[src/rtl/fifo_rd_sched.sv]
// fifo_rd_sched: round-robin burst scheduler sharing one async-FIFO read port among consumers
module fifo_rd_sched #(
  parameter int NUM_REQ   = 4,
  parameter int BURST_LEN = 4,
  parameter int EMPTY_TMO = 8,
  parameter int DATASIZE  = 8
) (
  input  logic                i_rclk,
  input  logic                i_rrst,
  input  logic [NUM_REQ-1:0]  i_req,
  output logic [NUM_REQ-1:0]  o_gnt,
  input  logic                i_fifo_empty,
  output logic                o_fifo_rden,
  input  logic [DATASIZE-1:0] i_fifo_data,
  output logic [DATASIZE-1:0] o_data,
  output logic [NUM_REQ-1:0]  o_valid,
  output logic                o_busy
);
  localparam int PW = NUM_REQ > 1 ? $clog2(NUM_REQ) : 1;
  localparam int BW = $clog2(BURST_LEN + 1);
  localparam int TW = $clog2(EMPTY_TMO + 1);
  typedef enum logic {IDLE, BURST} state_t;
  state_t        state;
  logic [PW-1:0] ptr, win, rd_idx;
  logic [BW-1:0] beat;
  logic [TW-1:0] tmo;
  logic          rd_q, last_beat, tmo_hit, stall;
  function automatic logic [PW-1:0] rr_pick(input logic [NUM_REQ-1:0] req, input logic [PW-1:0] p);
    logic [PW-1:0] k;
    rr_pick = p;
    for (int i = NUM_REQ; i >= 1; i--) begin
      k = PW'((int'(p) + i) % NUM_REQ);
      if (req[k]) rr_pick = k;
    end
  endfunction
  function automatic logic [NUM_REQ-1:0] onehot(input logic [PW-1:0] k);
    onehot = '0;
    onehot[k] = 1'b1;
  endfunction
  assign win         = rr_pick(i_req, ptr);
  assign o_fifo_rden = state == BURST && i_req[ptr] && !i_fifo_empty;
  assign stall       = state == BURST && i_req[ptr] && i_fifo_empty;
  assign last_beat   = o_fifo_rden && beat == BW'(BURST_LEN - 1);
  assign tmo_hit     = stall && tmo == TW'(EMPTY_TMO - 1);
  assign o_busy      = state == BURST;
  // Arbitration/burst FSM plus the return path; the reader index is registered with each read so a word routes correctly after the grant drops
  always_ff @(posedge i_rclk or negedge i_rrst) begin
    if (!i_rrst) begin
      state   <= IDLE;
      ptr     <= PW'(NUM_REQ - 1);
      o_gnt   <= '0;
      beat    <= '0;
      tmo     <= '0;
      rd_q    <= 1'b0;
      rd_idx  <= '0;
      o_valid <= '0;
      o_data  <= '0;
    end else begin
      rd_q    <= o_fifo_rden;
      rd_idx  <= ptr;
      o_valid <= rd_q ? onehot(rd_idx) : '0;
      if (rd_q) o_data <= i_fifo_data;
      if (state == IDLE) begin
        if (|i_req) begin
          state <= BURST;
          ptr   <= win;
          o_gnt <= onehot(win);
          beat  <= '0;
          tmo   <= '0;
        end
      end else begin
        if (o_fifo_rden) begin
          beat <= beat == BW'(BURST_LEN) ? beat : beat + 1'b1;
          tmo  <= '0;
        end else if (stall && tmo != TW'(EMPTY_TMO)) begin
          tmo <= tmo + 1'b1;
        end
        if (last_beat || !i_req[ptr] || tmo_hit) begin
          state <= IDLE;
          o_gnt <= '0;
        end
      end
    end
  end
endmodule

[config.mk]
export PLATFORM = asap7
export DESIGN_NAME = fifo_rd_sched
export DESIGN_NICKNAME = d
export VERILOG_FILES = /design/src/rtl/fifo_rd_sched.sv
export SDC_FILE = /design/constraint.sdc
export NUM_CORES = 1
export LEC_CHECK = 0
export BUFFER_PORTS_ARGS = -buffer_cell BUFx3_ASAP7_75t_R
export CAP_MARGIN = 25
export CORE_MARGIN = 0.5
export CORE_UTILIZATION = 55
export CORNER = WC
export CTS_CLUSTER_DIAMETER = 15
export CTS_CLUSTER_SIZE = 14
export DETAILED_ROUTE_END_ITERATION = 12
export PLACE_DENSITY = 0.8
export REMOVE_ABC_BUFFERS = 1
export SLEW_MARGIN = 20
export SYNTH_ARGS = -nofsm -noshare
export SYNTH_HDL_FRONTEND = slang
export SYNTH_SLANG_ARGS = --single-unit
[constraint.sdc]
# times in ps, capacitances in fF
create_clock -name i_rclk -period 480 [get_ports i_rclk]
set_input_delay 0 -clock i_rclk [delete_from_list [all_inputs] [get_ports i_rclk]]
set_output_delay 0 -clock i_rclk [all_outputs]
set_load 5 [all_outputs]
After elaboration in Yosys (flattened, before gate mapping):

Index checks and enable logic that the tools add are counted.

* flip-flop bits (word level): 29
* word-level logic and storage cells: 84
* output and inout port bits: 18

* muxes and demuxes: 33
* $lt $le $gt $ge: 9
* bitwise logic cells: 1
* equality and inequality tests: 8
* reduce and logical (&&, ||, !) cells: 18
* add/subtract/negate cells: 6

Operator list (number)
* $mux W4: 8
* $lt A2 B3 Y1 const B: 7
* $mux W3: 4
* $bmux W1 S2: 5
* $mux W1: 10
* $logic_and A1 B1 Y1: 8
* $mux W2: 4
* $reduce_and A2 Y1: 3
* $add A2 B1 Y2 const B: 2
* $add A2 B2 Y2 const B: 2
* $add A4 B1 Y4 const B: 1
* $demux W1 S2: 2
* $eq A4 B3 Y1 const B: 1
* $ge A2 B1 Y1 const B: 2
* $ne A2 B2 Y1 const B: 2
* $ne A4 B4 Y1 const B: 1
* $reduce_or A4 Y1: 1
* $add A3 B1 Y3 const B: 1
* $eq A3 B2 Y1 const B: 1
* $eq A3 B3 Y1 const B: 1
* $ne A3 B2 Y1 const B: 1
* $reduce_and A3 Y1: 1
* $logic_not A1 Y1: 2
* $logic_or A1 B1 Y1: 2
* 3 further kinds: 3

Logic depth before layout (Yosys ltp):

Gate-level depths: netlist of the first run.

* depth after elaboration: 13
* mapped depth: 9
* mapped depth without buffers: 8

Least setup slack after synthesis of the first run:

OpenSTA, ideal clock, no wires.

* kind: reg2reg
* start: register ptr[0]
* end: register beat[2]
* arrival time: 390.4 ps
* setup slack: 48.4 ps
* cell stages (with the launch flop): 9
* setup time: 41.2 ps
* clock period less this slack: 431.6 ps
* path buffers: 0
* path through: DFFASRHQNx1 AND2x2 AO21x1 AOI22x1 OR2x6 INVx8 AO21x1 OA21x2 OAI22x1

* word-level cells in the longest chain between the ends: 6

Ends and longest elaborated chain
* start, declared: line 24 `logic [PW-1:0] ptr, win, rd_idx;`
* start signal, assigned: line 50 `ptr <= PW'(NUM_REQ - 1);`
* start signal, assigned: line 66 `ptr <= win;`
* $bmux W1 S2: line 41 `assign o_fifo_rden = state == BURST && i_req[ptr] && !i_fifo_empty;`
* $mux W1 (implied by the code): line 41
* $logic_and A1 B1 Y1 (2 in a row): line 41
* net o_fifo_rden: line 13 `output logic o_fifo_rden,`
* $ne A2 B2 Y1 (no source line)
* $reduce_and A3 Y1 (no source line)
* end signal, assigned: line 73 `beat <= beat == BW'(BURST_LEN) ? beat : beat + 1'b1;`
* end, declared: line 25 `logic [BW-1:0] beat;`

The timed path passes the listed nets, and every way through them passes these cells. The select of a mux whose other input is x is not followed.
A chain may end at the register's enable or synchronous reset.

Worst setup path in the final report of the first run:

* start: register ptr[0]
* end: register beat[2]

* word-level cells in the longest chain between the ends: 6

Ends and longest elaborated chain (line)
* $bmux W1 S2: 41
* $mux W1 (implied by the code): 41
* $logic_and A1 B1 Y1 (2 in a row): 41
* $ne A2 B2 Y1 (no source line)
* $reduce_and A3 Y1 (no source line)

Every way passes these cells. The select of a mux whose other input is x is not followed.

==> results.json, run 1 <==
{
  "die_x_um": 7.38,
  "holdCritPathClass": "input port to flop",
  "cp.required_ps": 520,
  "finalClockSkew_ps": 7.26,
  "core_um2": 39.2,
  "syn_to_final_growth_pct": 34.9,
  "clk_latency_ps": 73,
  "grt_pass1_wl_um": 676,
  "switching_share_pct": 40.6,
  "cts_sinks": 29,
  "m3_length_um": 204,
  "drv_cap": 0,
  "fin_hold_ws_ps": 4.93,
  "top_layer": "M5",
  "post_cts.repair.setup_buffers": 0,
  "first_global_vias": 1578,
  "drt_pre_antenna_iters": 2,
  "grt_max_degree": 30,
  "r2r_cells": 8,
  "ctsResizeCount": 0,
  "ys_seq_area_share_pct": 49.2,
  "diodes": 0,
  "seq_power_share_pct": 30.8,
  "finalCriticalPeriod_ps": 449,
  "cp-end-kind": "flop",
  "critPathKind": "flop to flop",
  "cts_buffers": 5,
  "htree_num_levels": 2,
  "yosysUniqueCellTypes": 31,
  "drtIter0Drc": 28,
  "p_sw_uw": 122,
  "finalWirelength_um": 403,
  "grt_setup_unrepaired": "no",
  "syn_area_per_cell_um2": 0.138,
  "wl_m4_um": 40,
  "yosysWarningCount": 1,
  "final.period_utilization_pct": 93.5,
  "dieHeight_um": 7.38,
  "synthCells": 162,
  "pre_cts_ws_ps": 34.9,
  "rrSetupSlack_ps": 31,
  "p_per_area_nw_per_um2": 9960,
  "status": "finished, final reports clean",
  "setup_ws_ps": 31.2,
  "reg2reg_to": "beat[2]",
  "clk_pin_slew_ps": 40,
  "clock_path_buffers": 2,
  "syn-cell-area_um2": 22.4,
  "worstSetupEndpoint": "beat[2]",
  "track_usage_pct": 10.6,
  "vias": 1704,
  "p_int_uw": 178,
  "power_frac_clock_pct": 14.0,
  "viasPerCell": 5.66,
  "hold_viol": 0,
  "routabilityCongestion": 0.481,
  "cts_root_buf": "BUFx2",
  "port_buffers": 32,
  "start_kind": "flop",
  "worst_pin_slew_ps": 191,
  "max_slew_margin_pct": 40.3,
  "setup_violations": 0,
  "leakagePower_uw": 0.314,
  "max_freq_ghz": 2.23,
  "startpoint": "ptr[0]",
  "stdcell_area_um2": 30.2,
  "overflow": 0,
  "ant_nets": 0,
  "wl_m2_um": 137,
  "wl_per_cell_um": 1.34,
  "arrival_ps": 489,
  "drive_gt1_share_pct": 40.4,
  "start_util_pct": 57.0,
  "p_comb_share_pct": 55.2,
  "final_common_cell": "BUFx2",
  "r2r-start": "ptr[0]",
  "io_pins": 33,
  "num-fill-cells": 198,
  "layout_common_cells": "36 x BUFx2, 32 x BUFx3, 31 x INVx1",
  "fp-row-count": 23,
  "cp_max_fo": 7,
  "dp_hpwl_um": 279,
  "place_area_um2": 27.3,
  "die_area_um2": 54.4,
  "cts_tree": "built",
  "finalMaxSlewViolations": 0,
  "tns_ps": 0,
  "drc": 0,
  "synth-seq-cells": 29,
  "ir_drop_mv": 3.77,
  "nNetsFinal": 269
}
-- cells by family after synthesis --
family,share of synthesized area (%)
AND/OR/NAND/NOR,22.1
AO/OA/AOI/OAI,17.7
buffers and inverters,10.1
flip-flops,49.2
XOR/XNOR,0.717
other,0.196
-- power by group through the flow --
stage	Sequential, µW	Clock, µW	Combinational, µW
after floorplan	95.7	0	117
after global placement	93.5	0	153
after detailed placement	93.9	0	155
after CTS	92.5	42.7	165
after global routing	93.9	44.5	173
final	92.5	42.1	166
-- registers in the layout (all words and copies together) (netlist names) --
name / flops
tmo: 4
o_valid: 4
rd_idx: 2
o_data: 8
ptr: 2
o_gnt: 4
o_busy: 1
rd_q: 1
beat: 3
-- Yosys cell counts, drive strengths merged --
master / count / area share, %
AND4: 1 / 0.46
AOI21: 2 / 1.0
OR4: 3 / 1.4
OA21: 4 / 1.8
BUF: 5 / 2.7
AO21: 22 / 8.7
NOR2: 7 / 2.7
AO32: 3 / 1.6
OAI21: 3 / 1.6
OAI22: 2 / 1.3
TIEHI: 1 / 0.20
OR3: 6 / 2.3
DFFASRHQN: 29 / 49
INV: 34 / 7.4
NOR3: 1 / 0.72
OA211: 2 / 1.0
OR2: 3 / 1.7
NAND2: 6 / 2.3
XOR2: 1 / 0.72
AND2: 18 / 7.3
AND3: 8 / 3.1
AOI22: 1 / 0.65
-- layer usage --
layer / vias up / global-route usage, %
M7: - / 0
M6: 0 / 0
M5: 0 / 4.36
M4: 28 / 2.74
M3: 103 / 21.2
M2: 900 / 23.9
M1: 673 / -
-- timing repair --
action,in CTS,in global routing
hold buffers,27,1
endpoints found under the hold margin,40,1
endpoints found under the setup margin,0,0
-- metrics by stage --
stage / power, µW / std cells / util, %
CTS: 300 / 300 / 76.7
global placement: 246 / 265 / 69.5
global route: 311 / 301 / 76.9
finish: 300 / 301 / 76.9
detailed placement: 249 / 265 / 69.5
floorplan: 213 / 185 / -
-- area by class of cell --
type                            instances  area [µm²]  area share (%)
Clock buffer                            8       0.846            2.80
Sequential cell                        29        11.0            36.4
Tap cell                               46        1.34            4.45
Tie cell                               29        1.27            4.20
Multi-Input combinational cell         93        9.07            30.1
Inverter                               34        1.66            5.51
Timing Repair Buffer                   62        4.99            16.5
-- worst max-delay path, cell delays in order (launching register included) --
cell         delay (ps)
DFFASRHQNx1         129
AND2x2               52
AO21x1               36
AOI22x1              48
OR2x6                59
INVx8                14
AO21x1               31
OA21x2               27
OAI22x1              20
-- how the worst min path moves through the flow --
stage / slack, ps / endpoint / startpoint / cells after the start
5_1_grt: 0.8 / o_data[0] / i_fifo_data[0] / 4
4_1_cts: 0.02 / o_data[5] / i_fifo_data[5] / 4
2_1_floorplan: -43 / ptr[0] / i_rrst / 0
3_5_place_dp: 26 / tmo[0] / i_rrst / 1
3_3_place_gp: 25 / tmo[0] / i_rrst / 1
6_report: 5 / o_data[0] / i_fifo_data[0] / 4
Power figures use the tool's default switching activity.
==> run 2: changes to the inputs <==
- REMOVE_ABC_BUFFERS: 1 -> not set
==> run 2 against run 1 <==
  * Wire length shrank 3.2%
  * Clock power about the same
  * Clock skew up 0.38 ps
  * Worst setup slack worse by 1.5 ps
  * Critical path depth stayed put
  * Largest power group unchanged
==> results.json, run 2 (synthesis gave the netlist of run 1 again) <==
{
  "drive_gt1_share_pct": 40.6,
  "critPathKind": "flop to flop",
  "die_x_um": 7.38,
  "p_total_uw": 301,
  "top_register": "o_data",
  "layout_common_cells": "37 x BUFx2, 32 x BUFx3, 31 x INVx1",
  "r2r_cells": 8,
  "ir_drop_mv": 4.17,
  "final.period_utilization_pct": 93.8,
  "clk_latency_ps": 74,
  "max_freq_ghz": 2.22,
  "leakagePower_uw": 0.315,
  "reg2reg_to": "tmo[2]",
  "cts_sinks": 29,
  "routabilityCongestion": 0.503,
  "max_slew_margin_pct": 38.2,
  "drtIter0Drc": 20,
  "overflow": 0,
  "holdCritPathClass": "input port to flop",
  "grt_pass1_wl_um": 646,
  "tns_ps": 0,
  "dieHeight_um": 7.38,
  "grt_setup_unrepaired": "no",
  "holdPathEnd": "o_busy",
  "diodes": 0,
  "largest_reg_flops": 8,
  "clk_pin_slew_ps": 42,
  "cp-end-kind": "flop",
  "post_cts.repair.setup_buffers": 0,
  "worst_pin_slew_ps": 198,
  "p_per_area_nw_per_um2": 9950,
  "viasPerCell": 5.61,
  "core_um2": 39.2,
  "status": "finished, final reports clean",
  "syn_to_final_growth_pct": 35.2,
  "min-delay-start": "i_req[1]",
  "hold_path_depth": 4,
  "finalWirelength_um": 390,
  "port_buffers": 32,
  "track_usage_pct": 9.98,
  "cts_root_buf": "BUFx2",
  "first_global_vias": 1546,
  "ctsResizeCount": 0,
  "io_pins": 33,
  "wl_per_cell_um": 1.29,
  "finalCriticalPeriod_ps": 450,
  "drc": 0,
  "cts_hold_buffers": 27,
  "clock_path_buffers": 2,
  "start_kind": "flop",
  "dp_hpwl_um": 279,
  "cts_tree": "built",
  "cp_max_fo": 7,
  "die_area_um2": 54.4,
  "r2r-start": "ptr[0]",
  "final_common_cell": "BUFx2",
  "finalClockSkew_ps": 7.64,
  "grt_max_degree": 30,
  "fp-row-count": 23,
  "vias": 1694,
  "start_util_pct": 57.0,
  "hold_viol": 0,
  "arrival_ps": 494,
  "drt_pre_antenna_iters": 2,
  "setup_violations": 0,
  "setup_ws_ps": 29.7,
  "drv_cap": 0,
  "ant_nets": 0,
  "nNetsFinal": 270,
  "finalMaxSlewViolations": 0,
  "rrSetupSlack_ps": 30,
  "htree_num_levels": 2,
  "fin_hold_ws_ps": 7.84,
  "pre_cts_ws_ps": 33.5,
  "cp.required_ps": 524,
  "cts_buffers": 5
}
==> run 2: metal layers <==
metal | GRT usage, % | vias to the layer above | wire length, µm
M7 | 0 | - | 0
M4 | 3.47 | 27 | 35
M2 | 22.3 | 889 | 140
M5 | 3.25 | 0 | 15
M1 | - | 675 | -
M3 | 20.1 | 103 | 198
M6 | 0 | 0 | 0
==> run 2: critical path, cell delays in order, from the launching register on <==
cell,delay [ps]
DFFASRHQNx1,129
AND2x2,52
AO21x1,36
AOI22x1,50
OR2x6,60
INVx8,13
NOR2x1,19
AO32x1,38
AO21x2,25
==> run 2: cell type report <==
cell class | instances | area (µm²)
Tap cell | 46 | 1.34
Clock buffer | 8 | 0.846
Timing Repair Buffer | 63 | 5.06
Inverter | 34 | 1.66
Tie cell | 29 | 1.27
Sequential cell | 29 | 11.0
Multi-Input combinational cell | 93 | 9.07
Fill cell | 203 | 9.00
==> run 2: worst max path at each step <==
| stage | from | end | slack, ps | depth (start not counted) |
|---|---|---|---|---|
| finish | ptr[0] | tmo[2] | 30 | 8 |
| global route | ptr[0] | o_fifo_rden | 16 | 6 |
| CTS | ptr[0] | o_fifo_rden | 29 | 6 |
| detailed placement | ptr[0] | beat[2] | 34 | 8 |
| global placement | ptr[0] | beat[2] | 44 | 8 |
| floorplan | ptr[0] | beat[2] | 48 | 8 |
==> run 2: power by group <==
group          internal, µW  switching [µW]  leakage (µW)
logic                  78.6            87.0         0.239
registers              76.2            16.5        0.0614
clock network          23.4            18.7        0.0141
==> run 2: through the flow <==
step                      area, µm²  std cells  utilization (%)
after floorplan                23.6        190                -
after global placement         27.3        265             69.5
after detailed placement       27.3        265             69.5
after CTS                      30.1        300             76.7
after global routing           30.2        302             77.1
final                          30.2        302             77.1
==> run 3: changes to the inputs <==
- CORE_UTILIZATION: 55 -> 57
- CTS_BUF_LIST: not set -> BUFx8_ASAP7_75t_R
- PLACE_DENSITY: 0.8 -> 0.83
==> run 3 against run 2 <==
  * Sequential share of layout area rose by 0.35 points
  * Via count fell by 1.8%
  * Utilization rose by 0.58 points
  * Register-to-register slack improved by 4 ps
  * Die area fell by 3.0%
  * Count of clock-buffer cells in the layout fell by 1
  * Clock power rose by 39%
  * Cell area fell by 0.96%
  * Critical path type unchanged
  * Largest power group unchanged
==> results.json, run 3 (synthesis gave the netlist of run 1 again) <==
{
  "io_pins": 33,
  "drt_pre_antenna_iters": 2,
  "finalWirelength_um": 404,
  "p_sw_uw": 122,
  "max_freq_ghz": 2.24,
  "clock_path_buffers": 2,
  "cp.required_ps": 511,
  "post_cts.repair.setup_buffers": 0,
  "final_common_cell": "BUFx3",
  "vias": 1664,
  "cts_tree": "built",
  "final.period_utilization_pct": 92.9,
  "setup_violations": 0,
  "slowest_delay_ps": 120,
  "m3_usage_pct": 23.4,
  "largest_reg_flops": 8,
  "p_int_uw": 189,
  "dp_hpwl_um": 291,
  "port_buffers": 32,
  "cp_max_fo": 7,
  "slowest_stage": "DFFASRHQNx1",
  "grt_setup_unrepaired": "no",
  "nNetsFinal": 260,
  "track_usage_pct": 10.5,
  "dieHeight_um": 7.26,
  "pre_cts_ws_ps": 36.3,
  "timing.critical_path.mode_cell": "AO21x1",
  "grt-busiest-layer": "M3",
  "cts_sinks": 29,
  "start_util_pct": 58.0,
  "drc": 0,
  "crit_chain": "AND2x2 > AO21x1 > AOI22x1 > OR2x6 > INVx8 > AO21x1 > OA21x2 > OAI22x1",
  "grt_max_degree": 30,
  "cp-end-kind": "flop",
  "switching_share_pct": 39.2,
  "die_area_um2": 52.8,
  "tns_ps": 0,
  "start_kind": "flop",
  "viasPerCell": 5.70,
  "setup_ws_ps": 34.0,
  "num-fill-cells": 200,
  "top_register": "o_data",
  "core_um2": 38.6,
  "hold_viol": 0,
  "p_per_area_nw_per_um2": 10400,
  "first_global_vias": 1594,
  "cts_buffers": 5,
  "drv_cap": 0,
  "power_frac_clock_pct": 18.9,
  "seq_power_share_pct": 30.6,
  "syn_to_final_growth_pct": 33.9,
  "die_x_um": 7.26,
  "leakagePower_uw": 0.314,
  "ant_nets": 0,
  "arrival_ps": 477,
  "status": "finished, final reports clean",
  "routabilityCongestion": 0.481,
  "worst_pin_slew_ps": 199,
  "finalMaxSlewViolations": 0,
  "p_total_uw": 311,
  "overflow": 0,
  "ir_drop_mv": 4.12,
  "wl_per_cell_um": 1.38,
  "htree_num_levels": 2,
  "p_comb_share_pct": 50.6,
  "fp-row-count": 23,
  "finalCriticalPeriod_ps": 446,
  "fin_hold_ws_ps": 1.25,
  "drive_gt1_share_pct": 38.2,
  "clk_pin_slew_ps": 20,
  "clk_latency_ps": 65,
  "grt_pass1_wl_um": 682,
  "finalClockSkew_ps": 2.66,
  "critPathBufInv": 1,
  "drtIter0Drc": 22,
  "layout_common_cells": "32 x BUFx3, 31 x INVx1, 29 x DFFASRHQNx1, 29 x TIEHIx1, 21 x BUFx2",
  "use_m4_pct": 2.79,
  "gr-usage-m2_pct": 21.3,
  "critPathKind": "flop to flop",
  "max_slew_margin_pct": 37.7,
  "holdCritPathClass": "input port to flop",
  "ctsResizeCount": 0,
  "diodes": 0,
  "cts_root_buf": "BUFx8",
  "path_delay_family": "compound AO/OA/AOI/OAI gates",
  "rrSetupSlack_ps": 34,
  "final_util_pct": 77.7
}
[run 3: cell count changes in the layout (fill, tap and decap cells not counted)]
cell / before / now
INVx2: 1 / 2
BUFx8: 0 / 7
BUFx10: 2 / 0
BUFx2: 37 / 21
[run 3: layout make-up]
cell class	instances	area, µm²	area share (%)
clock buffer	7	1.22	4.09
timing repair buffer	53	4.33	14.5
clock inverter	1	0.0583	0.195
sequential	29	11.0	36.7
tie	29	1.27	4.24
multi-input combinational	93	9.07	30.3
inverter	34	1.66	5.55
tap	46	1.34	4.48
[run 3: power groups by stage]
| stage | Combinational, µW | Clock, µW | Sequential, µW |
|---|---|---|---|
| after floorplan | 132 | 0 | 89.3 |
| after global routing | 164 | 60.8 | 96.5 |
| after detailed placement | 154 | 0 | 95.9 |
| after global placement | 152 | 0 | 94.9 |
| final | 157 | 58.6 | 94.9 |
| after CTS | 157 | 59.2 | 94.9 |
[run 3: tightest hold or removal path: stages]
cell and delay (ps):
BUFx2 19, BUFx3 25, OR2x6 33, INVx8 11
[run 3: per-layer routing]
metal,routed length [µm],vias to the layer above
M7,0,-
M6,0,0
M5,19,0
M4,30,25
M3,220,96
M2,135,888
M1,-,655
[run 3: stage by stage]
| stage | instances | area, µm² |
|---|---|---|
| after CTS | 292 | 29.9 |
| final | 292 | 29.9 |
| after global routing | 292 | 29.9 |
| after global placement | 265 | 27.3 |
| after detailed placement | 265 | 27.3 |
| after floorplan | 190 | 23.6 |
[run 3: worst paths after layout]
| kind | start | to | cells past startpoint |
|---|---|---|---|
| worst max-delay path | ptr[0] | beat[2] | 8 |
| worst min-delay path | i_fifo_empty | rd_q | 4 |
| worst max register to register | ptr[0] | beat[2] | 8 |
| worst min register to register | o_gnt[2] | o_gnt[2] | 1 |
| max in group asynchronous | i_rrst | ptr[1] | 3 |
| min in group asynchronous | i_rrst | o_data[2] | 3 |
[run 3: timing repair]
| action | 4_1_cts | 5_1_grt |
|---|---|---|
| endpoints found under the setup margin | 0 | 0 |
| endpoints found under the hold margin | 39 | 0 |
| hold buffers | 19 | 0 |
